The PDK used here is ASAP7 with modified .lib files: the timing, capacitance and power values were changed, while the .lef, .gds and wire RC files are unchanged. All results below are for the modified .lib, and differ from what the original PDK gives.

File: config.mk
export PLATFORM = asap7
export DESIGN_NAME = rc4_task_scheduler
export DESIGN_NICKNAME = d
export VERILOG_FILES = /design/src/rtl/rc4_pkg.sv /design/src/rtl/rc4_phase_watchdog.sv /design/src/rtl/rc4_task_scheduler.sv
export SDC_FILE = /design/constraint.sdc
export NUM_CORES = 1
export LEC_CHECK = 0
export BUFFER_PORTS_ARGS = -buffer_cell BUFx2_ASAP7_75t_R
export CAP_MARGIN = 20
export CORE_ASPECT_RATIO = 1.75
export CORE_MARGIN = 1
export CORE_UTILIZATION = 55
export CORNER = TC
export CTS_CLUSTER_DIAMETER = 10
export CTS_CLUSTER_SIZE = 40
export DETAILED_ROUTE_END_ITERATION = 6
export PLACE_DENSITY = 0.9
export SLEW_MARGIN = 15
export SYNTH_ARGS = -nofsm -noshare
export SYNTH_HDL_FRONTEND = slang
export SYNTH_SLANG_ARGS = --single-unit
export TC_NLDM_LIB_FILES = /design/modified/asap7sc7p5t_AO_RVT_TT_nldm_211120.lib /design/modified/asap7sc7p5t_INVBUF_RVT_TT_nldm_220122.lib /design/modified/asap7sc7p5t_OA_RVT_TT_nldm_211120.lib /design/modified/asap7sc7p5t_SIMPLE_RVT_TT_nldm_211120.lib /design/modified/asap7sc7p5t_SEQ_RVT_TT_nldm_220123.lib
File: constraint.sdc
# times in ps, capacitances in fF
create_clock -name clk -period 670 [get_ports clk]
set_clock_uncertainty 15 [all_clocks]
set_input_delay 0 -clock clk [delete_from_list [all_inputs] [get_ports clk]]
set_output_delay 0 -clock clk [all_outputs]
set_load 2 [all_outputs]
File: src/rtl/rc4_pkg.sv
// rc4_pkg: types and constants shared by the RC4 decryption core.
//   task_sel_t    - S-memory owner code. The scheduler drives it, and the S-memory mux decodes it.
//   sched_state_t - task scheduler state encoding. ST_ERROR exists only
//                   when RC4_SCHED_TIMEOUT_EN is defined.
//   RC4_KEY_WIDTH - default width of the secret key.
package rc4_pkg;

  localparam int RC4_KEY_WIDTH = 24;

  typedef enum logic [1:0] {
    TASK_NONE    = 2'b00,
    TASK_INIT    = 2'b01,
    TASK_SHUFFLE = 2'b10,
    TASK_DECODE  = 2'b11
  } task_sel_t;

  typedef enum logic [3:0] {
    ST_IDLE,
    ST_INIT_START,
    ST_INIT_WAIT,
    ST_SHUF_START,
    ST_SHUF_WAIT,
    ST_DEC_START,
    ST_DEC_WAIT,
    ST_NEXT_KEY,
    ST_FOUND,
`ifdef RC4_SCHED_TIMEOUT_EN
    ST_EXHAUSTED,
    ST_ERROR
`else
    ST_EXHAUSTED
`endif
  } sched_state_t;

endpackage

File: src/rtl/rc4_phase_watchdog.sv
// rc4_phase_watchdog: per-phase cycle watchdog for the RC4 task scheduler.
// The scheduler instantiates it only when RC4_SCHED_TIMEOUT_EN is defined.
//   clk, reset_n - clock and async active-low reset
//   clear        - zero the count. The scheduler asserts it in the cycle
//                  before each wait state.
//   enable       - count this cycle. The scheduler asserts it in every wait-state cycle.
//   expired      - the current wait cycle is number TIMEOUT_CYCLES. The
//                  phase has not finished in time.
module rc4_phase_watchdog #(
  parameter int TIMEOUT_CYCLES = 65535
) (
  input  logic clk,
  input  logic reset_n,
  input  logic clear,
  input  logic enable,
  output logic expired
);

  logic [15:0] count;

  // The count starts at 0 in the first wait cycle. Comparing against
  // TIMEOUT_CYCLES-1 therefore flags the TIMEOUT_CYCLES-th wait cycle.
  assign expired = enable && (count == 16'(TIMEOUT_CYCLES - 1));

  always_ff @(posedge clk or negedge reset_n) begin
    // NOTE: state registers use non-blocking (<=) so every flop samples
    // pre-edge values; blocking here would create order-dependent races.
    if (!reset_n)    count <= '0;
    else if (clear)  count <= '0;
    else if (enable) count <= count + 16'd1;
  end

endmodule

File: src/rtl/rc4_task_scheduler.sv
// rc4_task_scheduler: top-level sequencer for the RC4 brute-force decryptor.
// For each candidate key it runs init -> shuffle -> decode. It steps the key
// from KEY_START to KEY_END until decode reports valid plaintext.
// Optional build macro: RC4_SCHED_TIMEOUT_EN adds a per-phase watchdog and an
// ERROR state. Without the macro, waits are unbounded and timeout_error is 0.
//   clk, reset_n            - clock, async active-low reset
//   start                   - begin a search (ignored while busy)
//   init/shuffle/decode_start - one-cycle pulses to the phase engines
//   init/shuffle/decode_done  - phase engine completion
//   decode_valid            - plaintext check, qualified by decode_done
//   select_task             - S-memory owner (task_sel_t encoding)
//   secret_key              - current candidate key
//   busy                    - search in progress
//   key_found, key_exhausted, timeout_error - sticky result flags
// All outputs are decoded from the state register or are registered. None of
// them depends on an input through combinational logic.
module rc4_task_scheduler
  import rc4_pkg::*;
#(
  parameter int                   KEY_WIDTH      = RC4_KEY_WIDTH,
  parameter logic [KEY_WIDTH-1:0] KEY_START      = '0,
  parameter logic [KEY_WIDTH-1:0] KEY_END        = KEY_WIDTH'(24'h3FFFFF),
  parameter int                   TIMEOUT_CYCLES = 65535
) (
  input  logic                 clk,
  input  logic                 reset_n,
  input  logic                 start,
  output logic                 init_start,
  input  logic                 init_done,
  output logic                 shuffle_start,
  input  logic                 shuffle_done,
  output logic                 decode_start,
  input  logic                 decode_done,
  input  logic                 decode_valid,
  output logic [1:0]           select_task,
  output logic [KEY_WIDTH-1:0] secret_key,
  output logic                 busy,
  output logic                 key_found,
  output logic                 key_exhausted,
  output logic                 timeout_error
);

  sched_state_t state;
  task_sel_t    sel;

`ifdef RC4_SCHED_TIMEOUT_EN
  logic wd_clear, wd_enable, wd_expired;

  assign wd_clear  = (state == ST_INIT_START) || (state == ST_SHUF_START) ||
                     (state == ST_DEC_START);
  assign wd_enable = (state == ST_INIT_WAIT) || (state == ST_SHUF_WAIT) ||
                     (state == ST_DEC_WAIT);

  rc4_phase_watchdog #(.TIMEOUT_CYCLES(TIMEOUT_CYCLES)) u_watchdog (
    .clk     (clk),
    .reset_n (reset_n),
    .clear   (wd_clear),
    .enable  (wd_enable),
    .expired (wd_expired)
  );
`endif

  always_ff @(posedge clk or negedge reset_n) begin
    if (!reset_n) begin
      state      <= ST_IDLE;
      secret_key <= KEY_START;
    end else begin
      case (state)
        // A new search always restarts from KEY_START. Leaving a terminal
        // state also clears its flag, because the flags decode from the state.
        ST_IDLE, ST_FOUND, ST_EXHAUSTED
`ifdef RC4_SCHED_TIMEOUT_EN
        , ST_ERROR
`endif
        : if (start) begin
            secret_key <= KEY_START;
            state      <= ST_INIT_START;
          end
        ST_INIT_START: state <= ST_INIT_WAIT;
        ST_INIT_WAIT:
          if (init_done) state <= ST_SHUF_START;
`ifdef RC4_SCHED_TIMEOUT_EN
          else if (wd_expired) state <= ST_ERROR;
`endif
        ST_SHUF_START: state <= ST_SHUF_WAIT;
        ST_SHUF_WAIT:
          if (shuffle_done) state <= ST_DEC_START;
`ifdef RC4_SCHED_TIMEOUT_EN
          else if (wd_expired) state <= ST_ERROR;
`endif
        ST_DEC_START: state <= ST_DEC_WAIT;
        ST_DEC_WAIT:
          if (decode_done) begin
            if (decode_valid)              state <= ST_FOUND;
            else if (secret_key == KEY_END) state <= ST_EXHAUSTED;
            else                           state <= ST_NEXT_KEY;
          end
`ifdef RC4_SCHED_TIMEOUT_EN
          else if (wd_expired) state <= ST_ERROR;
`endif
        ST_NEXT_KEY: begin
          // The key never passes KEY_END, because DEC_WAIT exits to EXHAUSTED there.
          secret_key <= secret_key + 1'b1;
          state      <= ST_INIT_START;
        end
        default: state <= ST_IDLE;
      endcase
    end
  end

  // Moore decode of the state register. Reset forces ST_IDLE, so
  // select_task drops to TASK_NONE as soon as reset is asserted.
  always_comb begin
    // NOTE: default every combinational output first so no path infers a latch.
    sel           = TASK_NONE;
    init_start    = 1'b0;
    shuffle_start = 1'b0;
    decode_start  = 1'b0;
    busy          = 1'b1;
    key_found     = 1'b0;
    key_exhausted = 1'b0;
    timeout_error = 1'b0;
    case (state)
      ST_IDLE:       busy = 1'b0;
      ST_INIT_START: begin sel = TASK_INIT;    init_start    = 1'b1; end
      ST_INIT_WAIT:  sel = TASK_INIT;
      ST_SHUF_START: begin sel = TASK_SHUFFLE; shuffle_start = 1'b1; end
      ST_SHUF_WAIT:  sel = TASK_SHUFFLE;
      ST_DEC_START:  begin sel = TASK_DECODE;  decode_start  = 1'b1; end
      ST_DEC_WAIT:   sel = TASK_DECODE;
      ST_NEXT_KEY:   sel = TASK_NONE;
      ST_FOUND:      begin busy = 1'b0; key_found     = 1'b1; end
      ST_EXHAUSTED:  begin busy = 1'b0; key_exhausted = 1'b1; end
`ifdef RC4_SCHED_TIMEOUT_EN
      ST_ERROR:      begin busy = 1'b0; timeout_error = 1'b1; end
`endif
      default:       busy = 1'b0;
    endcase
  end

  assign select_task = sel;

endmodule

File: asap7_excerpts/config.mk
# Some lines of asap7/config.mk
# The design's config.mk overrides what is set with ?=.
export DONT_USE_CELLS          = *x1p*_ASAP7* *xp*_ASAP7*
export DONT_USE_CELLS          += SDF* ICG*
export MIN_ROUTING_LAYER       ?= M2
export MIN_CLK_ROUTING_LAYER   ?= M4
export MAX_ROUTING_LAYER       ?= M7
File: asap7_excerpts/tech.lef
# Some lines of asap7/lef/asap7_tech_1x_201209.lef
LAYER M2
  TYPE ROUTING ;
  DIRECTION HORIZONTAL ;
  WIDTH 0.018 ;
  PITCH 0.045 0.036 ;
END M2
LAYER M3
  TYPE ROUTING ;
  DIRECTION VERTICAL ;
  PITCH 0.036 ;
  WIDTH 0.018 ;
END M3
LAYER M4
  TYPE ROUTING ;
  DIRECTION HORIZONTAL ;
  PITCH 0.048 ;
  WIDTH 0.024 ;
END M4
LAYER M5
  TYPE ROUTING ;
  DIRECTION VERTICAL ;
  PITCH 0.048 ;
  WIDTH 0.024 ;
END M5
LAYER M6
  TYPE ROUTING ;
  DIRECTION HORIZONTAL ;
  PITCH 0.064 ;
  WIDTH 0.032 ;
END M6
LAYER M7
  TYPE ROUTING ;
  DIRECTION VERTICAL ;
  PITCH 0.064 ;
  WIDTH 0.032 ;
  TYPE ROUTING ;
  DIRECTION VERTICAL ;
END M7
# Some lines of asap7/lef/asap7sc7p5t_28_R_1x_220121a.lef
SITE asap7sc7p5t
  CLASS CORE ;
  SIZE 0.054 BY 0.270 ;
END asap7sc7p5t
File: asap7_excerpts/setRC.tcl
# Some lines of asap7/setRC.tcl
# kohm/um and fF/um, for estimates until the routed wires are extracted.
set_layer_rc -layer M2 -resistance 4.62311E-02 -capacitance 1.84542E-01
set_layer_rc -layer M3 -resistance 3.63251E-02 -capacitance 1.53955E-01
set_layer_rc -layer M4 -resistance 2.03083E-02 -capacitance 1.89434E-01
set_layer_rc -layer M5 -resistance 1.93005E-02 -capacitance 1.71593E-01
set_layer_rc -layer M6 -resistance 1.18619E-02 -capacitance 1.76146E-01
set_layer_rc -layer M7 -resistance 1.25311E-02 -capacitance 1.47030E-01
set_wire_rc -signal -resistance 3.23151E-02 -capacitance 1.73323E-01
set_wire_rc -clock -resistance 5.13971E-02 -capacitance 1.44549E-01
File: asap7_excerpts/modified/cells.lib
/* modified .lib (not the original values) */
/* Excerpt of the modified library that the flow read. Cells: for some kinds of gate, the type with
   the most total area after synthesis of run 1. It also covers part of the worst setup path after
   synthesis of run 1. Delay tables are given for some arcs of that path, cut to the rows and
   columns near its slews and loads. Of an arc's conditions, only those that set its delay on the
   path are kept. Further tables are examples, with their first few index points only. Units and
   nominal conditions, the same in each file, are given once. Everything else is left out. */
/* /design/modified/asap7sc7p5t_AO_RVT_TT_nldm_211120.lib (modified) */
library (asap7sc7p5t_AO_RVT_TT_nldm_211120) {
  delay_model : table_lookup;
  capacitive_load_unit (1,ff);
  leakage_power_unit : "1pW";
  time_unit : "1ps";
  voltage_unit : "1V";
  nom_voltage : 0.7;
  lu_table_template (delay_template_7x7_x1) {
    variable_1 : input_net_transition;
    variable_2 : total_output_net_capacitance;
  }
  power_lut_template (power_template_7x7_x1) {
    variable_1 : input_transition_time;
    variable_2 : total_output_net_capacitance;
  }
  cell (AO21x1_ASAP7_75t_R) {
    area : 0.08748;
    leakage_power () {
      value : 66.7332;
    }
    pin (Y) {
      direction : output;
      function : "(A1 * A2) + (B)";
      internal_power () {
        related_pin : "B";
        when : "(!A1 * !A2)";
        rise_power (power_template_7x7_x1) {
          index_1 ("5, 10, 20");
          index_2 ("0.72, 1.44, 2.88");
          values ( \
            "0.136447, 0.14192, 0.146401", \
            "0.130831, 0.135995, 0.14064", \
            "0.125329, 0.129681, 0.135543" \
          );
        }
      }
    }
    pin (A1) {
      direction : input;
      capacitance : 0.706152;
    }
    pin (A2) {
      direction : input;
      capacitance : 0.723925;
    }
    pin (B) {
      direction : input;
      capacitance : 0.724836;
    }
  }
  cell (AO21x2_ASAP7_75t_R) {
    area : 0.10206;
    pin (Y) {
      direction : output;
      function : "(A1 * A2) + (B)";
      timing () {
        related_pin : "B";
        timing_sense : positive_unate;
        timing_type : combinational;
        when : "(!A1 * A2)";
        cell_fall (delay_template_7x7_x1) {
          index_1 ("10, 20, 40, 80");
          index_2 ("1.44, 2.88");
          values ( \
            "49.2646, 55.7079", \
            "54.0004, 60.4882", \
            "63.1264, 69.5348", \
            "76.4994, 83.2781" \
          );
        }
      }
    }
    pin (A1) {
      direction : input;
      capacitance : 0.706551;
    }
    pin (A2) {
      direction : input;
      capacitance : 0.726186;
    }
    pin (B) {
      direction : input;
      capacitance : 0.727006;
    }
  }
}
/* /design/modified/asap7sc7p5t_INVBUF_RVT_TT_nldm_220122.lib (modified) */
library (asap7sc7p5t_INVBUF_RVT_TT_nldm_211120) {
  lu_table_template (delay_template_7x7_x1) {
    variable_1 : input_net_transition;
    variable_2 : total_output_net_capacitance;
  }
  power_lut_template (power_template_7x7_x1) {
    variable_1 : input_transition_time;
    variable_2 : total_output_net_capacitance;
  }
  cell (BUFx2_ASAP7_75t_R) {
    area : 0.0729;
    leakage_power () {
      value : 68.213;
    }
    pin (Y) {
      direction : output;
      function : "A";
      timing () {
        related_pin : "A";
        timing_sense : positive_unate;
        timing_type : combinational;
        cell_rise (delay_template_7x7_x1) {
          index_1 ("5, 10");
          index_2 ("1.44, 2.88, 5.76");
          values ( \
            "19.0244, 22.7491, 29.4611", \
            "21.0214, 24.6679, 31.5028" \
          );
        }
      }
    }
    pin (A) {
      direction : input;
      capacitance : 0.560993;
    }
  }
  cell (INVx1_ASAP7_75t_R) {
    area : 0.04374;
    leakage_power () {
      value : 38.3691;
    }
    pin (Y) {
      direction : output;
      function : "!A";
      timing () {
        related_pin : "A";
        timing_sense : negative_unate;
        timing_type : combinational;
        cell_rise (delay_template_7x7_x1) {
          index_1 ("5, 10, 20");
          index_2 ("0.72, 1.44, 2.88");
          values ( \
            "9.32465, 13.2857, 21.0269", \
            "11.7441, 15.6815, 23.3724", \
            "15.6508, 20.6126, 28.5722" \
          );
        }
      }
      internal_power () {
        related_pin : "A";
        rise_power (power_template_7x7_x1) {
          index_1 ("5, 10, 20");
          index_2 ("0.72, 1.44, 2.88");
          values ( \
            "0.177501, 0.182145, 0.185283", \
            "0.169706, 0.174087, 0.175429", \
            "0.166973, 0.169743, 0.175248" \
          );
        }
      }
    }
    pin (A) {
      direction : input;
      capacitance : 0.830704;
    }
  }
}
/* /design/modified/asap7sc7p5t_OA_RVT_TT_nldm_211120.lib (modified) */
library (asap7sc7p5t_OA_RVT_TT_nldm_211120) {
  lu_table_template (delay_template_7x7_x1) {
    variable_1 : input_net_transition;
    variable_2 : total_output_net_capacitance;
  }
  cell (OA211x2_ASAP7_75t_R) {
    area : 0.11664;
    pin (Y) {
      direction : output;
      function : "(A1 * B * C) + (A2 * B * C)";
      timing () {
        related_pin : "A2";
        timing_sense : positive_unate;
        timing_type : combinational;
        cell_fall (delay_template_7x7_x1) {
          index_1 ("20, 40");
          index_2 ("1.44, 2.88");
          values ( \
            "59.0593, 65.5837", \
            "70.0491, 76.4927" \
          );
        }
      }
    }
    pin (A1) {
      direction : input;
      capacitance : 0.668686;
    }
    pin (A2) {
      direction : input;
      capacitance : 0.708164;
    }
    pin (B) {
      direction : input;
      capacitance : 0.539522;
    }
    pin (C) {
      direction : input;
      capacitance : 0.554102;
    }
  }
  cell (OAI21x1_ASAP7_75t_R) {
    area : 0.11664;
    leakage_power () {
      value : 82.6501;
    }
    pin (Y) {
      direction : output;
      function : "(!A1 * !A2) + (!B)";
    }
    pin (A1) {
      direction : input;
      capacitance : 1.52399;
    }
    pin (A2) {
      direction : input;
      capacitance : 1.30492;
    }
    pin (B) {
      direction : input;
      capacitance : 1.71345;
    }
  }
}
/* /design/modified/asap7sc7p5t_SIMPLE_RVT_TT_nldm_211120.lib (modified) */
library (asap7sc7p5t_SIMPLE_RVT_TT_nldm_211120) {
  lu_table_template (delay_template_7x7_x1) {
    variable_1 : input_net_transition;
    variable_2 : total_output_net_capacitance;
  }
  cell (AND3x1_ASAP7_75t_R) {
    area : 0.08748;
    leakage_power () {
      value : 46.3496;
    }
    pin (Y) {
      direction : output;
      function : "(A * B * C)";
      timing () {
        related_pin : "A";
        timing_sense : positive_unate;
        timing_type : combinational;
        cell_rise (delay_template_7x7_x1) {
          index_1 ("5, 10, 20");
          index_2 ("0.72, 1.44, 2.88");
          values ( \
            "22.5603, 26.4562, 33.1188", \
            "23.895, 27.8396, 34.4257", \
            "26.8471, 30.6782, 37.3293" \
          );
        }
      }
    }
    pin (A) {
      direction : input;
      capacitance : 0.55437;
    }
    pin (B) {
      direction : input;
      capacitance : 0.519834;
    }
    pin (C) {
      direction : input;
      capacitance : 0.519153;
    }
  }
  cell (NAND2x1_ASAP7_75t_R) {
    area : 0.08748;
    leakage_power () {
      value : 59.3031;
    }
    pin (Y) {
      direction : output;
      function : "(!A) + (!B)";
      timing () {
        related_pin : "A";
        timing_sense : negative_unate;
        timing_type : combinational;
        cell_rise (delay_template_7x7_x1) {
          index_1 ("5, 10, 20");
          index_2 ("0.72, 1.44, 2.88");
          values ( \
            "12.5563, 16.143, 23.1386", \
            "14.6319, 18.3363, 25.3086", \
            "19.0583, 22.6929, 29.7516" \
          );
        }
      }
    }
    pin (A) {
      direction : input;
      capacitance : 1.03969;
    }
    pin (B) {
      direction : input;
      capacitance : 1.03985;
    }
  }
  cell (NOR2x1_ASAP7_75t_R) {
    area : 0.08748;
    leakage_power () {
      value : 61.5471;
    }
    pin (Y) {
      direction : output;
      function : "(!A * !B)";
      timing () {
        related_pin : "A";
        timing_sense : negative_unate;
        timing_type : combinational;
        cell_rise (delay_template_7x7_x1) {
          index_1 ("5, 10, 20");
          index_2 ("0.72, 1.44, 2.88");
          values ( \
            "9.4011, 12.243, 17.8417", \
            "10.9242, 13.7885, 19.4163", \
            "13.3423, 16.5296, 22.1876" \
          );
        }
      }
    }
    pin (A) {
      direction : input;
      capacitance : 1.22166;
    }
    pin (B) {
      direction : input;
      capacitance : 1.24096;
    }
  }
  cell (OR2x2_ASAP7_75t_R) {
    area : 0.08748;
    pin (Y) {
      direction : output;
      function : "(A) + (B)";
      timing () {
        related_pin : "B";
        timing_sense : positive_unate;
        timing_type : combinational;
        cell_fall (delay_template_7x7_x1) {
          index_1 ("10, 20, 40");
          index_2 ("1.44, 2.88");
          values ( \
            "30.1234, 34.4031", \
            "34.1521, 38.4326", \
            "41.5826, 45.9274" \
          );
        }
      }
    }
    pin (A) {
      direction : input;
      capacitance : 0.577657;
    }
    pin (B) {
      direction : input;
      capacitance : 0.593671;
    }
  }
  cell (OR3x1_ASAP7_75t_R) {
    area : 0.08748;
    leakage_power () {
      value : 71.1263;
    }
    pin (Y) {
      direction : output;
      function : "(A) + (B) + (C)";
    }
    pin (A) {
      direction : input;
      capacitance : 0.67432;
    }
    pin (B) {
      direction : input;
      capacitance : 0.630491;
    }
    pin (C) {
      direction : input;
      capacitance : 0.630817;
    }
  }
  cell (OR3x2_ASAP7_75t_R) {
    area : 0.10206;
    pin (Y) {
      direction : output;
      function : "(A) + (B) + (C)";
      timing () {
        related_pin : "C";
        timing_sense : positive_unate;
        timing_type : combinational;
        cell_fall (delay_template_7x7_x1) {
          index_1 ("10, 20, 40, 80");
          index_2 ("2.88, 5.76");
          values ( \
            "50.4031, 58.6479", \
            "52.9359, 61.2224", \
            "57.7869, 66.0538", \
            "65.5201, 74.0538" \
          );
        }
      }
    }
    pin (A) {
      direction : input;
      capacitance : 0.674264;
    }
    pin (B) {
      direction : input;
      capacitance : 0.628268;
    }
    pin (C) {
      direction : input;
      capacitance : 0.661736;
    }
  }
  cell (OR5x1_ASAP7_75t_R) {
    area : 0.11664;
    pin (Y) {
      direction : output;
      function : "(A) + (B) + (C) + (D) + (E)";
      timing () {
        related_pin : "E";
        timing_sense : positive_unate;
        timing_type : combinational;
        cell_fall (delay_template_7x7_x1) {
          index_1 ("40, 80, 160");
          index_2 ("2.88, 5.76");
          values ( \
            "79.3185, 94.1407", \
            "85.6094, 100.568", \
            "93.9304, 109.236" \
          );
        }
      }
    }
    pin (A) {
      direction : input;
      capacitance : 0.588994;
    }
    pin (B) {
      direction : input;
      capacitance : 0.53542;
    }
    pin (C) {
      direction : input;
      capacitance : 0.533527;
    }
    pin (D) {
      direction : input;
      capacitance : 0.534245;
    }
    pin (E) {
      direction : input;
      capacitance : 0.576776;
    }
  }
  cell (TIEHIx1_ASAP7_75t_R) {
    area : 0.04374;
    leakage_power () {
      value : 0.850528;
    }
    pin (H) {
      direction : output;
      function : "1";
    }
  }
  cell (XNOR2x2_ASAP7_75t_R) {
    area : 0.16038;
    leakage_power () {
      value : 125.365;
    }
    pin (Y) {
      direction : output;
      function : "(A * B) + (!A * !B)";
      timing () {
        related_pin : "A";
        timing_sense : positive_unate;
        timing_type : combinational;
        when : "B";
        cell_rise (delay_template_7x7_x1) {
          index_1 ("5, 10, 20");
          index_2 ("1.44, 2.88");
          values ( \
            "33.0693, 38.6502", \
            "34.8129, 40.393", \
            "38.2078, 43.7695" \
          );
        }
      }
    }
    pin (A) {
      direction : input;
      capacitance : 1.2839;
    }
    pin (B) {
      direction : input;
      capacitance : 1.24126;
    }
  }
}
/* /design/modified/asap7sc7p5t_SEQ_RVT_TT_nldm_220123.lib (modified) */
library (asap7sc7p5t_SEQ_RVT_TT_nldm_220123) {
  lu_table_template (delay_template_7x7) {
    variable_1 : input_net_transition;
    variable_2 : total_output_net_capacitance;
  }
  power_lut_template (passive_power_template_7x1) {
    variable_1 : input_transition_time;
  }
  cell (DFFASRHQNx1_ASAP7_75t_R) {
    area : 0.37908;
    leakage_power () {
      value : 190.446;
    }
    pin (QN) {
      direction : output;
      function : "IQN";
      timing () {
        related_pin : "CLK";
        timing_sense : non_unate;
        timing_type : rising_edge;
        cell_fall (delay_template_7x7) {
          index_1 ("5, 10");
          index_2 ("2.88, 5.76");
          values ( \
            "82.6758, 99.1937", \
            "84.8028, 101.321" \
          );
        }
      }
    }
    pin (CLK) {
      direction : input;
      capacitance : 0.615656;
      internal_power () {
        when : "(!D * !RESETN * !SETN * !QN)";
        rise_power (passive_power_template_7x1) {
          index_1 ("5, 10");
          values ( \
            "0.256333, 0.253544" \
          );
        }
      }
    }
    pin (D) {
      direction : input;
      capacitance : 0.747033;
    }
    pin (RESETN) {
      direction : input;
      capacitance : 0.983921;
    }
    pin (SETN) {
      direction : input;
      capacitance : 1.43567;
    }
    ff (IQN,IQNN) {
      clear : "!SETN";
      clocked_on : "CLK";
      next_state : "!D";
      preset : "!RESETN";
    }
  }
}
# results with the modified .lib
**Word-level counts from Yosys, hierarchy flattened**

Index checks and enable logic that the tools add are counted.

- RAM bits: 0
- Bits in registers: 28
- Word-level logic and storage cells: 42
- Bits in latches: 0
- Memories kept: 0
- Memory bits (read-only): 0

- Reductions and logical operators: 9
- $add $sub $neg: 1
- Eq/ne operators: 14
- Order comparisons: 0
- $mul: 0
- Bitwise gates (word level): 0
- Divide/modulo/power cells: 0
- Mux-type cells: 16
- Shifts and indexed selects: 0

Operator list:

| cell | count |
|---|---|
| $pmux W24 S2 | 1 |
| $pmux W4 S8 | 1 |
| $add A24 B1 Y24 const B | 1 |
| $eq A24 B22 Y1 const B | 1 |
| $mux W24 | 1 |
| $mux W4 | 6 |
| $eq A4 B3 Y1 const B | 4 |
| $eq A4 B2 Y1 const B | 2 |
| $eq A4 B4 Y1 const B | 2 |
| $ne A2 B2 Y1 const B | 4 |
| $reduce_or A7 Y1 | 1 |
| $mux W1 | 6 |
| $pmux W2 S3 | 1 |
| $reduce_or A2 Y1 | 3 |
| $eq A4 B1 Y1 const B | 1 |
| $logic_not A4 Y1 | 1 |
| $reduce_and A4 Y1 | 1 |
| $reduce_or A3 Y1 | 1 |
| $reduce_and A2 Y1 | 1 |
| $reduce_bool A2 Y1 | 1 |

**Depth between registers and ports, before layout**

Gate-level depths: netlist of run 1.

- Word-level depth: 5
- Mapped depth: 9
- Gate-level depth less buffers: 6

**Worst setup path after synthesis of run 1**

No wires, ideal clock.

- Path kind: reg2reg
- From: register secret_key[4]
- To: register secret_key[18]
- Arrival time: 443.0 ps
- Clock period less this slack: 467.6 ps
- Cell stages (with the launch flop): 7
- Library setup time: 9.6 ps
- Path slack: 202.4 ps
- Path through: DFFASRHQNx1 > OR5x1 > OR3x2 > OR2x2 > OR3x2 > OA211x2 > AO21x2

- Word-level cells in the longest chain between the ends: 2

RTL lines:

| element | RTL line | text |
|---|---|---|
| from (decl) | rc4_task_scheduler.sv:36 | `output logic [KEY_WIDTH-1:0] secret_key,` |
| from (signal assigned) | rc4_task_scheduler.sv:103 | `secret_key <= secret_key + 1'b1;` |
| $add A24 B1 Y24 | rc4_task_scheduler.sv:103 |  |
| $pmux W24 S2 | rc4_task_scheduler.sv:68 | `case (state)` |

Every way passes these cells.
A chain may end at the register's enable or synchronous reset.

**Final worst setup path of run 1**

- From: register state[1]
- To: register secret_key[22]

- Word-level cells in the longest chain between the ends: 4
- Elaborated cells on any way between the ends: 9
- Those cells by class: eq/ne (4); mux (1); reduce/logical (4)

RTL lines:

| element | RTL line | text |
|---|---|---|
| from (decl) | rc4_task_scheduler.sv:43 | `sched_state_t state;` |
| from (signal assigned) | rc4_task_scheduler.sv:65 | `state <= ST_IDLE;` |
| from (signal assigned) | rc4_task_scheduler.sv:77 | `state <= ST_INIT_START;` |
| from (signal assigned) | rc4_task_scheduler.sv:79 | `ST_INIT_START: state <= ST_INIT_WAIT;` |
| $eq A4 B4 Y1 / $logic_not A4 Y1 (equally long branches) | rc4_task_scheduler.sv:68 |  |
| $reduce_or A3 Y1 | rc4_task_scheduler.sv:68 |  |
| $ne A2 B2 Y1 (no line) / $reduce_bool A2 Y1 (equally long branches) | n/a |  |
| $reduce_and A2 Y1 (no line) | n/a |  |

Parallel ways exist; a longest one is shown, timed or not.

**The excerpt's cells in the synthesized netlist of run 1**

Instances and area:

| library cell | count | total area (um^2) |
|---|---|---|
| DFFASRHQNx1 | 28 | 10.614 |
| INVx1 | 38 | 1.662 |
| AO21x1 | 16 | 1.400 |
| OR3x1 | 16 | 1.400 |
| AND3x1 | 15 | 1.312 |
| OR2x2 | 14 | 1.225 |
| OAI21x1 | 9 | 1.050 |
| NOR2x1 | 11 | 0.962 |
| BUFx2 | 7 | 0.510 |
| OA211x2 | 4 | 0.467 |
| NAND2x1 | 5 | 0.437 |
| XNOR2x2 | 2 | 0.321 |
| OR5x1 | 2 | 0.233 |
| AO21x2 | 2 | 0.204 |
| OR3x2 | 2 | 0.204 |
| TIEHIx1 | 1 | 0.044 |
| types not in the excerpt (12) | 35 | 3.660 |
| all cells | 207 | 25.705 |

**Cell delays on the worst setup path before layout of run 1**

No wires, ideal clock.

- Path kind: reg2reg
- Clock arrival at the launching flip-flop: 0.0 ps

Arc by arc:

| library cell | timing arc | transitions | input slew (ps) | load capacitance (fF) | arc delay (ps) | output arrival (ps) |
|---|---|---|---|---|---|---|
| DFFASRHQNx1 | CLK to QN | rise to fall | 0.0 | 3.88 | 86.3 | 86.3 |
| OR5x1 | E to Y | fall to fall | 54.8 | 3.73 | 86.1 | 172.3 |
| OR3x2 | C to Y | fall to fall | 46.7 | 3.05 | 59.6 | 231.9 |
| OR2x2 | B to Y | fall to fall | 25.6 | 1.67 | 36.9 | 268.8 |
| OR3x2 | C to Y | fall to fall | 15.3 | 5.23 | 58.5 | 327.3 |
| OA211x2 | A2 to Y | fall to fall | 34.4 | 0.73 | 63.8 | 391.1 |
| AO21x2 | B to Y | fall to fall | 22.1 | 0.74 | 51.8 | 443.0 |

- Arrival time: 443.0 ps
- Data required time: 645.4 ps
- Path slack: 202.4 ps

# results with the modified .lib
==> metrics.cfg, run 1 <==
[status]
status=completed

[yosys]
syn_area_um2=25.7
synth_seq_cells=28
synthDistinctLibCells=28
ys.warnings.count=1
synthCells=207
yosysSeqAreaShare_pct=41.3
avgSynthCellArea_um2=0.124
async_flop_share_pct=100
synthTopCellsByArea=DFFASRHQNx1, INVx1, AO21x1
yosysTopAreaCellShare_pct=41.3
synth.most_common_cell=INVx1
synth_common_cells=INVx1, DFFASRHQNx1, AO21x1, OR3x1, AND3x1
synth_top_area_cell=DFFASRHQNx1
synthFlopType=DFFASRHQNx1

[clock_tree]
htree_levels=1
numCtsBuffers=3
postCtsSetupRepairBufs=0
clkSinkCount=28
hold_buffers=10
clock_latency_ps=65
clk_pin_slew_ps=66
cts_tree=built
root_buffer=BUFx2
cts-resized-gates=0
cts.path.max_buffers=2

[cells_and_area]
finish.instance_area_um2=32.3
finish.utilization_pct=70.6
fin_nets=287
n_antenna_cell=0
drive_above_1_share_pct=33.3
syn2layout_area_growth_pct=25.6

[timing]
rsz0062_at_grt=false
slew_viol_final=0
setup_tns_ps=0
post-route-period-util_pct=78.4
max_freq_ghz=1.90
finalHoldViolCount=0
slew_headroom_pct=46.4
fin_crit_ps=525
worst_slack_ps=145
worstMarginPinSlew_ps=171
whs_ps=5.22
setup_viol=0

[place]
place_worst_setup_slack_ps=155
dpl.hpwl_um=393
numPortBuffers=38
finalWeightedCongestion=0.562
dpl_cell_area_um2=31.1

[worst_setup_path]
crit_arrival_ps=558
endpoint_kind=flop
crit_fanout=12
r2r_end=secret_key[22]
critPathLaunchType=flop
rr_worst_depth=6
reg2reg_slack_ps=145
crit_required_ps=703
crit_type=reg -> reg
worstReg2RegStart=state[1]

[global_route]
globalRoute.totalOverflow=0
grt_max_degree=29
grt_pass1_vias=2008
track_usage_pct=8.05
grt_pass1_wl_um=840

[drt]
via_per_inst=5.84
dr.pass1.iters=3
ant_nets=0
wirelength_um=505
post-route-drc-count=0
vias=2014
drtIter0Drc=28
wl_per_cell_um=1.46

[flow_run]
drv_cap=0

[hold_path]
hold_path.class=in -> async

[floorplanning]
core_area_um2=45.7
die-area_um2=79.1
initial_utilization_pct=56.2
rows=33
die_w_um=7.17
ioPinCount=40
die_h_um=11.0

[power_and_ir_drop]
power_density_nw_per_um2=6740
irDropWorstVdd_uv=2510
leakage_nw=14.7

logic make-up (layout without fill, tap and decap cells):
logic type      Yosys count  in the layout  synth area share, %
simple gates             82             82                 28.7
compound gates           46             46                 19.0
buf+inv                  46             91                 8.79
flops                    28             28                 41.3
xor+xnor                  3              3                 1.87
other cells               2             29                0.340
area by class of cell:
| type | instances | area (um2) |
|---|---|---|
| fill | 248 | 13.4 |
| timing repair buffer | 49 | 3.59 |
| tie | 29 | 1.27 |
| sequential | 28 | 10.6 |
| clock buffer | 4 | 0.481 |
| multi-input combinational | 131 | 12.7 |
| inverter | 38 | 1.66 |
| tap | 66 | 1.92 |
metrics by stage:
step                      total power [mW]  cells
after floorplan                      0.156    234
after global placement               0.178    331
after detailed placement             0.178    331
after CTS                            0.218    345
after global routing                 0.224    345
final                                0.218    345
flip-flops by register name (all words and copies together) (netlist names):
name,count
secret_key,24
state,4
placed cells by master (no fill, tap or decap):
cell	count
TIEHIx1	28
XNOR2x2	2
OR2x2	14
OR5x1	2
AND3x1	15
OA21x2	6
TIELOx1	1
INVx1	38
BUFx2	51
AO32x1	2
NAND2x1	5
NOR2x1	11
AO221x1	1
AND4x1	1
DFFASRHQNx1	28
OA211x2	4
AO21x2	2
OR3x1	16
AO21x1	16
BUFx3	1
OR4x1	7
OR3x2	2
OAI22x1	1
OAI21x1	9
XOR2x2	1
BUFx12f	1
AOI21x1	2
AND2x2	9
AO22x1	3
report_power, final:
part           internal [mW]  switching, mW  total, mW
combinational         0.0713         0.0550      0.126
sequential            0.0392         0.0149     0.0541
clock                 0.0184         0.0188     0.0372
critical path, cell delays in order (launching register included):
cell	delay [ps]
DFFASRHQNx1	147
OR2x2	61
OR3x1	71
OR3x1	93
OR3x1	58
INVx1	20
AO21x1	42
routing by layer:
metal | routed length, um | track usage, % | vias to the layer above
M2 | 153 | 14.8 | 1076
M7 | 0 | 0 | -
M4 | 47 | 1.82 | 22
M5 | 17 | 3.00 | 0
M6 | 0 | 0 | 0
M3 | 286 | 18.9 | 114
M1 | - | - | 802
worst max path at each step:
stage,startpoint,end,slack [ps]
CTS,state[1],secret_key[22],146
detailed placement,state[1],secret_key[22],155
global placement,state[1],secret_key[22],162
global route,state[1],secret_key[22],131
floorplan,secret_key[4],secret_key[18],202
finish,state[1],secret_key[22],145
(Power assumes the default switching activity.)
==> run 2, diff against run 1 <==
ABC_AREA = 1   (was not set)
CORE_UTILIZATION = 52   (was 55)
PLACE_DENSITY = 0.87   (was 0.9)
clock period = 430 ps   (was 670 ps; I/O delays follow)
# results with the modified .lib
==> run 2 against run 1 <==
Effect of this change:
- via count rose by 17%
- register-to-register slack worse by 110 ps
- utilization shrank 5.9 points
- clock-buffer cell count stayed put
- combinational power rose to 2.7 times the previous value
- sequential power rose by 96%
- synthesized cell count is 30% higher
- critical path depth unchanged
- global-route usage barely moved
- final area rose by 22%
- sequential cell count stayed put
==> metrics.cfg, run 2 <==
[cells_and_area]
n_antenna_cell=0
final_cell_mix=BUFx2, NOR2x1, NAND2x1
largest_reg_flops=24
syn2layout_area_growth_pct=20.2
seq_area_um2=10.6
final_common_cell=BUFx2
fin_nets=353
fill_cells=377
largest-register=secret_key
reg_top3=secret_key (24), state (4)
drive_above_1_share_pct=33.3
multiInputGateArea_um2=19.0

[clock_tree]
clkSinkCount=28
numCtsBuffers=3
postCtsSetupRepairBufs=0
htree_levels=1
cts_tree=built
clock_latency_ps=68
root_buffer=BUFx2
clk_pin_slew_ps=70
cts.path.max_buffers=2

[drt]
wl_m3_um=367
wl_m4_um=36
vias=2357
wirelength_um=629
drtIter0Drc=47
ant_nets=0
post-route-drc-count=0
wirelength_m2_um=199
wl_per_cell_um=1.49
via_per_inst=5.60
dr.pass1.iters=4

[place]
finalWeightedCongestion=0.561
numPortBuffers=38
dpl.hpwl_um=511

[power_and_ir_drop]
leakage_nw=18.4
power_density_nw_per_um2=12700
irDropWorstVdd_uv=3330

[worst_setup_path]
critPathLaunchType=flop
crit_type=reg -> reg
crit_required_ps=461
crit_fanout=18
crit_arrival_ps=430
rr_worst_depth=6
endpoint_kind=flop

[yosys]
avgSynthCellArea_um2=0.122
yosysSeqAreaShare_pct=32.4
synth_top_area_cell=DFFASRHQNx1
synth_common_cells=NOR2x1, NAND2x1, INVx1
synthCells=269
synthFlopType=DFFASRHQNx1
synthTopCellsByArea=DFFASRHQNx1, NOR2x1, NAND2x1
synth_seq_cells=28
synthDistinctLibCells=33
async_flop_share_pct=100
ys.warnings.count=1
syn_area_um2=32.8
synth.most_common_cell=NOR2x1
yosysTopAreaCellShare_pct=32.4

[timing]
worstMarginPinSlew_ps=175
whs_ps=1.44
slew_viol_final=0
setup_viol=0
max_freq_ghz=2.51
finalHoldViolCount=0
post-route-period-util_pct=92.8
setup_tns_ps=0
slew_headroom_pct=45.2
rsz0062_at_grt=false
fin_crit_ps=399

[floorplanning]
die_w_um=8.00
rows=38
ioPinCount=40
initial_utilization_pct=53.8
die-area_um2=100
core_area_um2=60.9
die_h_um=12.5

[hold_path]
hold_path.class=in -> async

[global_route]
grt_pass1_wl_um=1030
globalRoute.totalOverflow=0
grt_max_degree=29
track_usage_pct=8.09
grt_pass1_vias=2386

[flow_run]
drv_cap=0

[status]
status=completed

run 2: power by group:
| part | switching [mW] | internal [mW] | leakage (nW) |
|---|---|---|---|
| combinational | 0.173 | 0.164 | 15.4 |
| clock | 0.0311 | 0.0287 | 0.307 |
| sequential | 0.0274 | 0.0785 | 2.72 |
| total | 0.231 | 0.271 | 18.4 |
run 2: layout make-up:
cell class	instances	share of cell area, %
Multi-Input combinational cell	192	48.1
Clock buffer	4	1.22
Tie cell	29	3.22
Sequential cell	28	26.9
Tap cell	76	5.62
Timing Repair Buffer	54	10.1
Inverter	38	4.81
run 2: critical path, stage by stage, from the launching register on:
cell and delay, ps:
DFFASRHQNx1 115, INVx3 32, NAND2x2 36, NOR2x2 55, AND3x1 53, NAND2x1 24, OA21x2 41
run 2: timing repair:
action	4_1_cts	5_1_grt
hold endpoints to repair	37	0
hold buffers	13	0
endpoints found under the setup margin	0	0
resized for setup	0	0
run 2: layer usage:
layer	GRT usage [%]	vias up	part of all wire [%]
M7	0	-	0
M6	0	0	0
M5	3.24	0	4.0
M4	1.74	25	5.7
M3	20.5	106	58
M2	13.4	1278	32
M1	-	948	-
run 2: stage by stage:
stage / power (mW) / area (um2) / instances / setup slack [ps] / util (%)
2_1_floorplan: 0.398 / 34.0 / 296 / 87.6 / -
3_3_place_gp: 0.434 / 38.0 / 404 / 46.4 / 62.3
3_5_place_dp: 0.438 / 38.0 / 404 / 42.1 / 62.3
4_1_cts: 0.502 / 39.4 / 421 / 35.5 / 64.7
5_1_grt: 0.517 / 39.4 / 421 / 21.2 / 64.7
6_report: 0.502 / 39.4 / 421 / 30.9 / 64.7
run 2: path summary, 6_finish.rpt:
kind	from	end	slack, ps
worst min register to register	secret_key[4]	secret_key[4]	76
worst min-delay path	reset_n	secret_key[13]	1
worst max-delay path	state[2]	secret_key[16]	31
worst max register to register	state[2]	secret_key[16]	31
max in group asynchronous	reset_n	secret_key[6]	356
min in group clk	init_done	state[2]	3
run 2: kinds of logic (layout without fill, tap and decap cells):
kind of cell              after synthesis  count (layout)  synth area share (%)
and+or+nand+nor                       170             170                  50.0
other                                   2              29                 0.267
buffers and inverters                  47              96                  9.52
DFF                                    28              28                  32.4
AOI/OAI and AO/OA                      20              20                  6.89
xor gates and xnor gates                2               2                 0.978
==> run 3, diff against run 2 <==
CELL_PAD_IN_SITES_DETAIL_PLACEMENT = 1   (was not set)
CELL_PAD_IN_SITES_GLOBAL_PLACEMENT = 1   (was not set)
CORE_UTILIZATION = 40   (was 52)
HOLD_SLACK_MARGIN = 8.0   (was not set)
PLACE_DENSITY = 0.86   (was 0.87)
clock period = 350 ps   (was 430 ps; I/O delays follow)
# results with the modified .lib
==> run 3 against run 2 <==
Effect of this change:
- utilization is 11 points lower
- wire length up 21%
- sequential cell count is the same
- die area rose by 24%
- fmax increased by 14%
- combinational power grew 57%
- cell count up 11%
- critical path type unchanged
- largest power group unchanged
==> metrics.cfg, run 3 (same netlist as run 2, synthesis figures left out) <==
[timing]
post-route-period-util_pct=99.7
worstMarginPinSlew_ps=180
setup_viol=0
slew_viol_final=0
whs_ps=5.38
fin_crit_ps=349
finalHoldViolCount=0
max_freq_ghz=2.87
rsz0062_at_grt=true
slew_headroom_pct=43.7

[drt]
vias=2490
wl_per_cell_um=1.64
drtIter0Drc=29
via_per_inst=5.34
wirelength_um=764
ant_nets=0
wl_m4_um=38
wirelength_m2_um=239
wl_m3_um=464
post-route-drc-count=0
dr.pass1.iters=3

[floorplanning]
die_h_um=14.0
ioPinCount=40
die_w_um=8.84
initial_utilization_pct=40.6
core_area_um2=80.8
rows=44
die-area_um2=124

[cells_and_area]
syn2layout_area_growth_pct=31.6
multiInputGateArea_um2=19.4
largest-register=secret_key
seq_area_um2=10.6
finish.utilization_pct=53.4
drive_above_1_share_pct=40.5
final_common_cell=NOR2x1
reg_top3=secret_key (24), state (4)
fill_cells=642
largest_reg_flops=24
fin_nets=386
final_cell_mix=NOR2x1, BUFx2, BUFx3
n_antenna_cell=0

[place]
numPortBuffers=38
dpl.hpwl_um=594
finalWeightedCongestion=0.559

[power_and_ir_drop]
power_density_nw_per_um2=16700
irDropWorstVdd_uv=3340
leakage_nw=21.3

[worst_setup_path]
crit_arrival_ps=382
crit_required_ps=384
crit_type=reg -> reg
startpoint=state[2]
worstReg2RegStart=state[2]
critPathLaunchType=flop
crit_fanout=5
endpoint_kind=flop

[global_route]
grt_pass1_wl_um=1220
grt_max_degree=29
grt_pass1_vias=2604
track_usage_pct=7.70
globalRoute.totalOverflow=0

[clock_tree]
clk_pin_slew_ps=41
cts_tree=built
clkSinkCount=28
cts.path.max_buffers=2
clock_latency_ps=66
numCtsBuffers=3
root_buffer=BUFx4
htree_levels=1

[status]
status=completed

[flow_run]
drv_cap=0

[hold_path]
hold_path.class=in -> async

[run 3: cell count changes in the layout (fill, tap and decap cells not counted), sizes merged]
cell	previous run	this run
BUF	58	90
NOR2	66	67
[run 3: final timing paths]
path | to | slack (ps) | cells past startpoint
setup / recovery | state[3] | 1 | 8
hold / removal | secret_key[6] | 5 | 5
setup reg to reg | state[3] | 1 | 8
hold reg to reg | secret_key[4] | 77 | 1
max in group asynchronous | secret_key[20] | 269 | 5
min in group clk | state[0] | 23 | 8
[run 3: timing repair]
action,CTS,global route
setup endpoints to repair,7,21
resized for setup,0,8
hold endpoints to repair,44,0
gates cloned,0,1
pin swaps,3,8
setup buffers,2,12
hold buffers,12,0
[run 3: final cells by class]
class	instances	area share [%]
clock buffer	4	1.05
inverter	38	4.43
multi-input combinational	193	44.9
sequential	28	24.6
tap	88	5.95
tie	29	2.94
timing repair buffer	86	16.2
[run 3: critical path: stages (launching register included)]
cell and delay, ps:
DFFASRHQNx1 97, BUFx3 34, AND3x4 35, INVx2 16, NAND2x2 20, NAND2x1 24
AND2x4 35, OR2x2 35, NAND2x2 17
[run 3: where the power goes]
part	leakage, nW	switching, mW	total (mW)	internal (mW)
Clock	0.281	0.0373	0.0718	0.0345
Sequential	2.72	0.0254	0.122	0.0964
Combinational	18.3	0.243	0.526	0.282
Total	21.3	0.306	0.719	0.413
[run 3: per-layer routing]
layer	vias to the layer above	GRT usage, %	part of all wire [%]
M6	0	0	0
M2	1375	13.1	31
M3	82	19.5	61
M4	18	1.48	5.0
M7	-	0	0
M5	0	2.21	2.9
M1	1015	-	-
[run 3: stage by stage]
| step | TNS [ps] | instance area [um2] | instances | setup WS (ps) | power, mW |
|---|---|---|---|---|---|
| 5_1_grt | -31.2 | 43.2 | 466 | -7.51 | 0.741 |
| 3_5_place_dp | -19.4 | 40.2 | 435 | -5.53 | 0.590 |
| 3_3_place_gp | -0.0101 | 40.2 | 435 | -0.0101 | 0.586 |
| 2_1_floorplan | 0 | 34.0 | 296 | 7.61 | 0.489 |
| 4_1_cts | 0 | 41.7 | 453 | 1.32 | 0.669 |
| 6_report | 0 | 43.2 | 466 | 1.20 | 0.719 |
